[config.mk]
export PLATFORM = asap7
export DESIGN_NAME = primitive_downcounter_timer
export DESIGN_NICKNAME = d
export VERILOG_FILES = /design/src/rtl/ika2151_timer_pkg.sv /design/src/rtl/primitive_downcounter_core.sv /design/src/rtl/primitive_downcounter_timer.sv
export SDC_FILE = /design/constraint.sdc
export NUM_CORES = 1
export LEC_CHECK = 0
export BUFFER_PORTS_ARGS = -buffer_cell BUFx2_ASAP7_75t_R
export CELL_PAD_IN_SITES_DETAIL_PLACEMENT = 0
export CELL_PAD_IN_SITES_GLOBAL_PLACEMENT = 1
export CORE_UTILIZATION = 25
export CORNER = TC
export CTS_CLUSTER_SIZE = 16
export DETAILED_ROUTE_END_ITERATION = 8
export HOLD_SLACK_MARGIN = 2.0
export PLACE_DENSITY_LB_ADDON = 0.1
export SLEW_MARGIN = 10
export SYNTH_ARGS = -nofsm -noshare
export SYNTH_HDL_FRONTEND = slang
export SYNTH_HIERARCHICAL = 1
export SYNTH_MINIMUM_KEEP_SIZE = 0
export SYNTH_SLANG_ARGS = --single-unit
export TNS_END_PERCENT = 1
[constraint.sdc]
# times in ps, capacitances in fF
create_clock -name i_EMUCLK -period 660 [get_ports i_EMUCLK]
set_clock_uncertainty 5 [all_clocks]
set_input_delay 99 -clock i_EMUCLK [delete_from_list [all_inputs] [get_ports i_EMUCLK]]
set_output_delay 99 -clock i_EMUCLK [all_outputs]
set_load 2 [all_outputs]
[src/rtl/ika2151_timer_pkg.sv]
// rtl/ika2151_timer_pkg.sv - shared state encoding and width defaults for IKA2151 timer primitives
package ika2151_timer_pkg;

   typedef enum logic [1:0] {
      ST_IDLE = 2'd0,
      ST_ARM  = 2'd1,
      ST_RUN  = 2'd2
   } timer_state_t;

   localparam int TIMER_A_WIDTH = 10;
   localparam int TIMER_B_WIDTH = 8;

endpackage

[src/rtl/primitive_downcounter_core.sv]
// rtl/primitive_downcounter_core.sv - down-counter register, NCEN-sampled zero detect and borrow term
module primitive_downcounter_core
   import ika2151_timer_pkg::*;
#(
   parameter int WIDTH = TIMER_A_WIDTH
) (
   input  logic             i_clk,
   input  logic             i_rst,
   input  logic             i_pcen_n,
   input  logic             i_ncen_n,
   input  logic             i_load,
   input  logic [WIDTH-1:0] i_load_val,
   input  logic             i_dec,
   input  logic             i_cnt,
   input  logic             i_run,
   output logic [WIDTH-1:0] o_q,
   output logic             o_bo
);

   logic [WIDTH-1:0] counter_q, counter_d;
   logic             zero_q, zero_d;

   always_comb begin
      counter_d = counter_q;
      zero_d    = zero_q;
      if (!i_pcen_n) begin
         if (i_load) begin
            counter_d = i_load_val;
         end else if (i_dec && (counter_q != '0)) begin
            counter_d = counter_q - {{(WIDTH-1){1'b0}}, 1'b1};
         end
      end
      // Samples the pre-update count so borrow spans one full NCEN-to-NCEN window
      if (!i_ncen_n) begin
         zero_d = (counter_q == '0);
      end
   end

   always_ff @(posedge i_clk) begin
      if (i_rst) begin
         counter_q <= '0;
         zero_q    <= 1'b0;
      end else begin
         counter_q <= counter_d;
         zero_q    <= zero_d;
      end
   end

   assign o_q  = counter_q;
   assign o_bo = zero_q & i_cnt & i_run;

endmodule

[src/rtl/primitive_downcounter_timer.sv]
// rtl/primitive_downcounter_timer.sv - loadable down-counting timer with borrow, flag and IRQ (snapshot: IKA2151_DOWNCNT_SNAPSHOT_EN)
module primitive_downcounter_timer
   import ika2151_timer_pkg::*;
#(
   parameter int WIDTH = TIMER_A_WIDTH
) (
   input  logic             i_EMUCLK,
   input  logic             i_RST,
   input  logic             i_PCEN_n,
   input  logic             i_NCEN_n,
   input  logic             i_CNT,
   input  logic             i_LD,
   input  logic [WIDTH-1:0] i_D,
   input  logic             i_START,
   input  logic             i_STOP,
   input  logic             i_AUTORELOAD,
   input  logic             i_IRQ_EN,
   input  logic             i_FLAG_CLR,
   output logic [WIDTH-1:0] o_Q,
   output logic             o_BO,
   output logic             o_RUN,
   output logic             o_FLAG,
   output logic             o_IRQ_n
`ifdef IKA2151_DOWNCNT_SNAPSHOT_EN
   ,
   input  logic             i_SNAP,
   output logic [WIDTH-1:0] o_SNAP
`endif
);

   timer_state_t     state_q, state_d;
   logic [WIDTH-1:0] reload_q, reload_d;
   logic             flag_q, flag_d;
   logic             run_q, run_d;

   logic             cnt_load;
   logic [WIDTH-1:0] cnt_load_val;
   logic             cnt_dec;
   logic             borrow;
   logic [WIDTH-1:0] cnt_value;

   always_comb begin
      state_d      = state_q;
      reload_d     = reload_q;
      flag_d       = flag_q;
      cnt_load     = 1'b0;
      cnt_load_val = reload_q;
      cnt_dec      = 1'b0;
      borrow       = 1'b0;
      if (!i_PCEN_n) begin
         if (i_LD) begin
            reload_d = i_D;
         end
         case (state_q)
            ST_IDLE: begin
               if (i_START && !i_STOP) begin
                  state_d = ST_ARM;
               end
            end
            ST_ARM: begin
               cnt_load     = 1'b1;
               cnt_load_val = i_LD ? i_D : reload_q;
               state_d      = i_STOP ? ST_IDLE : ST_RUN;
            end
            ST_RUN: begin
               if (i_STOP) begin
                  state_d = ST_IDLE;
               end else if (i_START) begin
                  state_d = ST_ARM;
               end else if (i_CNT) begin
                  if (cnt_value != '0) begin
                     cnt_dec = 1'b1;
                  end else begin
                     // One-shot expiry leaves the counter parked at zero
                     borrow = 1'b1;
                     if (i_AUTORELOAD) begin
                        cnt_load = 1'b1;
                     end else begin
                        state_d = ST_IDLE;
                     end
                  end
               end
            end
            default: state_d = ST_IDLE;
         endcase
         if (i_FLAG_CLR) begin
            flag_d = 1'b0;
         end else if (borrow && i_IRQ_EN) begin
            flag_d = 1'b1;
         end
      end
      run_d = (state_d == ST_RUN);
   end

   always_ff @(posedge i_EMUCLK) begin
      if (i_RST) begin
         state_q  <= ST_IDLE;
         reload_q <= '0;
         flag_q   <= 1'b0;
         run_q    <= 1'b0;
      end else begin
         state_q  <= state_d;
         reload_q <= reload_d;
         flag_q   <= flag_d;
         run_q    <= run_d;
      end
   end

   primitive_downcounter_core #(
      .WIDTH(WIDTH)
   ) u_core (
      .i_clk      (i_EMUCLK),
      .i_rst      (i_RST),
      .i_pcen_n   (i_PCEN_n),
      .i_ncen_n   (i_NCEN_n),
      .i_load     (cnt_load),
      .i_load_val (cnt_load_val),
      .i_dec      (cnt_dec),
      .i_cnt      (i_CNT),
      .i_run      (run_q),
      .o_q        (cnt_value),
      .o_bo       (o_BO)
   );

`ifdef IKA2151_DOWNCNT_SNAPSHOT_EN
   logic [WIDTH-1:0] snap_q, snap_d;

   always_comb begin
      snap_d = snap_q;
      if (!i_PCEN_n && i_SNAP) begin
         snap_d = cnt_value;
      end
   end

   always_ff @(posedge i_EMUCLK) begin
      if (i_RST) begin
         snap_q <= '0;
      end else begin
         snap_q <= snap_d;
      end
   end

   assign o_SNAP = snap_q;
`endif

   assign o_Q     = cnt_value;
   assign o_RUN   = run_q;
   assign o_FLAG  = flag_q;
   assign o_IRQ_n = ~flag_q;

endmodule

## Word-level counts from Yosys, hierarchy flattened

Index checks and enable logic that the tools add are counted.
Widths: inputs -> output; s select.

- Add/sub/neg operators: 1
- Reduce and logical (&&, ||, !) cells: 11
- Bitwise operators: 4
- Equal/unequal tests: 3
- Muxes and demuxes: 34

Operator list:

| cell | count |
|---|---|
| $mux 10 | 4 |
| $mux 1 | 20 |
| $mux 2 | 8 |
| $logic_not 10->1 | 1 |
| $reduce_bool 10->1 | 1 |
| $sub 10x1->10 const B | 1 |
| $pmux 2 s3 | 1 |
| $eq 2x2->1 const B | 2 |
| $reduce_and 2->1 | 2 |
| $reduce_bool 2->1 | 2 |
| $logic_and 1x1->1 | 3 |
| $and 1x1->1 | 2 |
| $eq 2x1->1 const B | 1 |
| $logic_not 2->1 | 1 |
| $not 1->1 | 2 |
| $pmux 1 s2 | 1 |
| $logic_not 1->1 | 1 |

- Bits of input ports: 21
- Word-level logic and storage cells: 59
- Output and inout port bits: 14
- Flip-flop bits (word level): 25

## Longest topological paths before layout

Gate-level depths: netlist of run 1.

- Word-level depth: 10
- Gate-level depth with buffers: 12

## Modules after synthesis

Netlist of run 1, hierarchy kept.

Modules (own cells, without submodules):

| module | cells each | instances | area an instance (µm²) |
|---|---|---|---|
| primitive_downcounter_core | 93 | 1 | 11.445 |
| primitive_downcounter_timer | 95 | 1 | 11.300 |

## Worst setup path after synthesis of run 1

Ideal clock, no wire load.

- Path kind: register -> register
- Start point: register u_core.counter_q[1], in the netlist u_core/o_q[1]
- End point: register u_core.counter_q[8], in the netlist u_core/o_q[8]
- Stages on the path, launching flop included: 13
- Period minus slack after synthesis: 424.1 ps
- Path buffers: 2
- Arrival: 412.4 ps
- Slack: 235.9 ps
- Data required time: 648.2 ps
- Path through: DFFHQNx1 > INVx1 > OR4x1 > OR4x1 > OA33x2 > INVx1 > BUFx3 > INVx11 > AND2x2 > AO221x2 > BUFx4f > OR4x1 > OA211x2

- Elaborated cells between the ends (all ways): 19

RTL lines:

| item | line | source |
|---|---|---|
| start, declared | primitive_downcounter_core.sv:20 | `logic [WIDTH-1:0] counter_q, counter_d;` |
| start signal, assigned | primitive_downcounter_core.sv:44 | `counter_q <= counter_d;` |
| $reduce_bool 10->1 (*) | primitive_downcounter_timer.sv:71 | `if (cnt_value != '0) begin` |
| $mux 1 (*) | primitive_downcounter_timer.sv:71 |  |
| $mux 1 (*) | primitive_downcounter_timer.sv:70 | `end else if (i_CNT) begin` |
| $mux 1 (*) | primitive_downcounter_timer.sv:68 | `end else if (i_START) begin` |
| $mux 1 (*) | primitive_downcounter_timer.sv:66 | `if (i_STOP) begin` |
| $pmux 1 s2 (*) | primitive_downcounter_timer.sv:54 | `case (state_q)` |
| $mux 1 (*) | primitive_downcounter_timer.sv:50 | `if (!i_PCEN_n) begin` |
| via cnt_load | primitive_downcounter_timer.sv:36 | `logic cnt_load;` |
| $reduce_bool 2->1 (no line) | - |  |
| $reduce_and 2->1 (no line) | - |  |

Mark *: on every way through the listed nets, which the timed path passes. The rest lies on a longest branch. The select of a mux whose other input is x is not followed.
A chain may end at the register's enable or synchronous reset.

## Worst setup path in the final report of run 1

- Start point: register u_core.counter_q[0], in the netlist u_core/o_q[0]
- End point: register u_core.counter_q[8], in the netlist u_core/o_q[8]

Same word-level chain as after synthesis.

==> metrics.txt, run 1 <==
port bufs=34; Vias/cell=5.857; Power Internal=59.08 uW; core area=89.81 sq um; clk root buf=BUFx2; synthesized area=22.75 sq um; share of cells above drive strength 1=40.74%; setup TNS=0 ps; Syn Area/Cell=0.1210 sq um; Mapped Cells=188; worst hold stages=1; fin crit share=69.13%; CTS Sinks=25; Worst Path Required=707 ps; Place WS=186.2 ps; diode count=0; first-pass GRT wire length=779 microns; distinct cell type count after synthesis=32; crit path launch type=flop; num rows=35; wire per inst=1.671 microns; Tmin final=456.2 ps; switching part of the total=26.79%; Design Area, Final=26.59 sq um; Initial DRT Pass Iterations=3; CP endpoint kind=flop; critical path class=flop to flop; Seq/Total Area, Yosys=32.05%; vias=1675; CP delay by family, top=simple AND/OR/NAND/NOR gates; routability cong.=0.5304; Hold EP=u_core/o_q[3]; Max Root-Sink Buffers=2; CTS Hold Bufs=0; Max VDD drop=691.4 uV; Filler Cell Count=450; fmax=2.192 GHz; largest net degree at the start of global routing=21; worst skew pair latency=51 ps; final hold vios=0; Worst R2R End=u_core/o_q[8]; Combinational Power Share=16.2%; switching power=21.63 uW; Crit-path slowest cell=DFFHQNx1; cell count along the critical path=11; leakage power=25.45 nW; grt ovf=0; CTS tree=done; I/O Pins=35; DRT iter0 DRCs=40; Critical Path AT=503 ps; FF-to-FF setup slack=204 ps; RSZ-0062 raised after global routing=false; crit-path cells=INVx1 > OR4x1 > OR4x1 > OA33x2 > INVx1 > BUFx3 > INVx11 > AND2x2 > AO221x2 > OR4x1 > OA211x2; vias in the first global route=1640; hpwl dp=366.9 microns; Total GRT Usage=4.464%; Slew headroom=46.28%; H-tree depth=1; register share of total power=58.6%; worst stage delay on the critical path=77 ps; # setup viols final=0; initial core utilization=25.32%; outcome=finished clean; P per Cell Area=3036 mW/mm^2; commonest non-fill, non-tap cells in the layout=38 x BUFx2, 32 x NAND2x1, 27 x INVx1, 25 x DFFHQNx1, 17 x OA211x2; post-synthesis register bit count=25; Final Max Slew Viols=0; CP Launch Point=u_core/o_q[0]; R2R cell count=11; die area=133.1 sq um; ANT nets after route=0; WP buf/inv=4; CTS Buf Count=3; Post-CTS Setup Bufs=0; Synth Net Count=209; commonest non-fill, non-tap cell in the layout=BUFx2; Area Overhead vs Synth=16.92%; HP Class=flop to flop; drt drc=0; die height=11.54 microns; Post-Place Cell Area=26.30 sq um; Clock transition at path regs=45 ps; Worst-Margin Slew=171.9 ps; most frequent CP cell=OR4x1; slack of the critical path=203.8 ps; Ys Warns=33; Clock Power Share=25.2%; R2R Path Start=u_core/o_q[0]; Die W=11.54 microns; Post-Route WL=478 microns; Net count, final=238; HP Start=u_core/o_q[3]; crit path max fanout=19; Final Util=29.61%; max_cap viols=0; PostCTS Resize Cnt=0
==> cell usage after synthesis <==
cell type	instances	area (sq um)
BUFx4f	1	0.1166
AND2x2	4	0.3499
XOR2x2	1	0.1604
DFFHQNx1	25	7.290
AND4x1	1	0.1021
NOR2x1	2	0.1750
BUFx2	5	0.3645
OR2x2	3	0.2624
AND5x1	1	0.1166
AO21x1	11	0.9623
AOI211x1	5	0.8748
XNOR2x2	3	0.4811
NAND2x1	32	2.799
INVx11	1	0.1895
OA211x2	17	1.983
INVx1	27	1.181
AOI221x1	1	0.2041
OA33x2	1	0.1458
AND3x2	1	0.1021
AND3x1	7	0.6124
OA21x2	15	1.531
NAND3x1	1	0.1604
AND4x2	2	0.2333
OR3x1	2	0.1750
BUFx3	2	0.1750
AO221x2	1	0.1604
BUFx4	1	0.1021
OR5x1	1	0.1166
BUFx6f	2	0.2916
AOI21x1	4	0.4666
OR4x1	7	0.7144
AO221x1	1	0.1458
==> layout make-up <==
class	count	area (sq um)	area share [%]
multi-input combinational	124	13.03	49.01
sequential	25	7.290	27.41
timing repair buffer	35	2.566	9.649
tap	70	2.041	7.675
inverter	28	1.371	5.154
clock buffer	4	0.2916	1.096
==> per-stage QoR <==
| stage | power, mW | instances | hold slack [ps] |
|---|---|---|---|
| 4_1_cts | 0.08199 | 286 | 59.34 |
| 2_1_floorplan | 0.05902 | 188 | 54.64 |
| 6_report | 0.08073 | 286 | 59.04 |
| 5_1_grt | 0.08379 | 286 | 59.36 |
| 3_5_place_dp | 0.06253 | 282 | 60.60 |
| 3_3_place_gp | 0.06264 | 282 | 60.81 |
==> power by group through the flow <==
stage,clock network [mW],registers (mW),logic (mW)
after floorplan,0,0.0493,0.00976
after global placement,0,0.0494,0.0133
after detailed placement,0,0.0493,0.0132
after CTS,0.0215,0.0473,0.0133
after global routing,0.0224,0.0474,0.0140
final,0.0203,0.0473,0.0131
==> worst register-to-register path, stage by stage, from the launching register on <==
cell and delay [ps]:
DFFHQNx1 77, INVx1 22, OR4x1 42, OR4x1 51
OA33x2 43, INVx1 10, BUFx3 42, INVx11 19
AND2x2 24, AO221x2 48, OR4x1 39, OA211x2 36
==> metal layers <==
layer / global-route usage [%] / wire, microns
M7: 0 / 0
M4: 1.166 / 24
M3: 7.817 / 204
M2: 11.20 / 228
M5: 1.703 / 20
M6: 0 / 0
==> how the worst max path moves through the flow <==
stage | endpoint
floorplan | u_core/o_q[8]
global placement | u_core/o_q[0]
detailed placement | u_core/o_q[0]
CTS | u_core/o_q[8]
global route | u_core/o_q[0]
finish | u_core/o_q[8]
==> state kept, by name (all words and copies together) (netlist names) <==
register	count
state_q	2
o_RUN	1
u_core/o_q	10
u_core/zero_q	1
reload_q	10
o_FLAG	1
==> kinds of logic (layout without fill, tap and decap cells) <==
group | count (synthesis) | count (layout) | share of synthesized area (%)
DFF | 25 | 25 | 32.05
AOI/OAI and AO/OA | 56 | 56 | 28.46
and+or+nand+nor | 64 | 64 | 26.03
buffers and inverters | 39 | 67 | 10.64
xor gates and xnor gates | 4 | 4 | 2.821
Power figures use the tool's default switching activity.
==> run 2, diff against run 1 <==
- clock period: 660 -> 370 ps (I/O delays scaled with it)
==> run 2 against run 1 <==
Combinational power is 92% higher. Critical path depth stayed put. Fmax is 24% higher. Core utilization increased by 3.3 points. Sequential power grew 78%. Clock power increased by 82%. First-iteration DRC count down 23%. Sequential cell count unchanged. Global-route usage up 0.29 points. Hold slack worse by 42 ps. Largest cell class unchanged.
==> metrics.txt, run 2 (synthesis gave the netlist of run 1 again) <==
outcome=finished clean; routability cong.=0.5097; fmax=2.726 GHz; commonest non-fill, non-tap cell in the layout=BUFx2; die height=11.54 microns; Tmin final=366.8 ps; critical path class=flop to flop; initial core utilization=25.32%; Final Max Slew Viols=0; H-tree depth=1; crit path launch type=flop; Slew headroom=75.48%; port bufs=34; worst hold stages=3; commonest non-fill, non-tap cells in the layout=38 x BUFx2, 32 x NAND2x1, 32 x BUFx3, 25 x DFFHQNx1, 23 x INVx1; wire per inst=1.616 microns; core area=89.81 sq um; grt ovf=0; die area=133.1 sq um; Net count, final=270; # setup viols final=0; Design Area, Final=29.60 sq um; worst skew pair latency=52 ps; HP Class=input pin to flop; CTS tree=done; Die W=11.54 microns; Critical Path AT=398 ps; Initial DRT Pass Iterations=3; Filler Cell Count=469; FF-to-FF setup slack=3 ps; Clock transition at path regs=46 ps; CTS Sinks=25; drt drc=0; RSZ-0062 raised after global routing=true; Place WS=2.517 ps; P per Cell Area=4938 mW/mm^2; clk root buf=BUFx2; slack of the critical path=3.207 ps; hpwl dp=398.2 microns; Area Overhead vs Synth=30.13%; largest net degree at the start of global routing=21; num rows=35; share of cells above drive strength 1=50.00%; Worst Path Required=402 ps; Total Power=146.2 uW; Vias/cell=5.774; Total GRT Usage=4.753%; vias in the first global route=1711; diode count=0; first-pass GRT wire length=830 microns; Worst-Margin Slew=78.47 ps; fin crit share=99.13%; vias=1836; Post-Place Cell Area=28.66 sq um; CP endpoint kind=flop; I/O Pins=35; Max VDD drop=1258 uV; crit path max fanout=6; Max Root-Sink Buffers=2; Post-Route WL=514 microns; CTS Buf Count=3; R2R cell count=11; max_cap viols=0; leakage power=32.37 nW; final hold vios=0; DRT iter0 DRCs=31; ANT nets after route=0
==> run 2: routing by layer <==
metal	routed length, microns	up-vias	global-route usage [%]
M2	248	979	12.11
M6	0	0	0
M1	-	768	-
M3	217	66	8.113
M4	24	23	1.256
M5	23	0	1.889
M7	0	-	0
==> run 2: path summary, 6_finish.rpt <==
| path | to | from |
|---|---|---|
| hold / removal | u_core/zero_q | i_NCEN_n |
| setup reg to reg | u_core/o_q[2] | u_core/o_q[7] |
| hold reg to reg | u_core/zero_q | u_core/zero_q |
| setup / recovery | u_core/o_q[2] | u_core/o_q[7] |
==> run 2: where the power goes <==
group	internal (mW)	switching, mW	leakage (nW)	total [mW]
logic	0.0131	0.0119	26.5	0.0251
registers	0.0822	0.00194	5.55	0.0842
clock network	0.0111	0.0258	0.273	0.0369
==> run 2: worst max-delay path: stages, from the launching register on <==
cell and delay [ps]:
DFFHQNx1 63, INVx1 13, OR4x1 39, OR4x1 46, OA33x2 44, INVx4 16
INVx11 8, AND2x4 18, AO221x2 38, BUFx6f 22, AO21x1 24, AOI21x1 11
==> run 2: metrics by stage <==
| step | hold WS, ps | util, % | TNS [ps] | instances |
|---|---|---|---|---|
| final | 16.84 | 32.95 | 0 | 318 |
| after global routing | 14.39 | 32.95 | -35.57 | 318 |
| after CTS | 15.69 | 32.55 | 0 | 314 |
| after detailed placement | 63.95 | 31.92 | 0 | 307 |
| after global placement | 63.62 | 31.92 | 0 | 307 |
| after floorplan | 47.73 | - | -74.64 | 188 |
==> run 2: layout make-up <==
cell class	instances	area, sq um	share of cell area (%)
timing repair buffer	67	5.424	18.33
sequential	25	7.290	24.63
clock buffer	4	0.2916	0.9852
inverter	28	1.458	4.926
tap	70	2.041	6.897
multi-input combinational	124	13.09	44.24
==> run 2: repair_timing <==
action                                  CTS  global route
setup buffers                             3             4
pin swaps                                 0             5
endpoints found under the setup margin    2             3
resized for setup                         1             1
hold buffers                              0             0
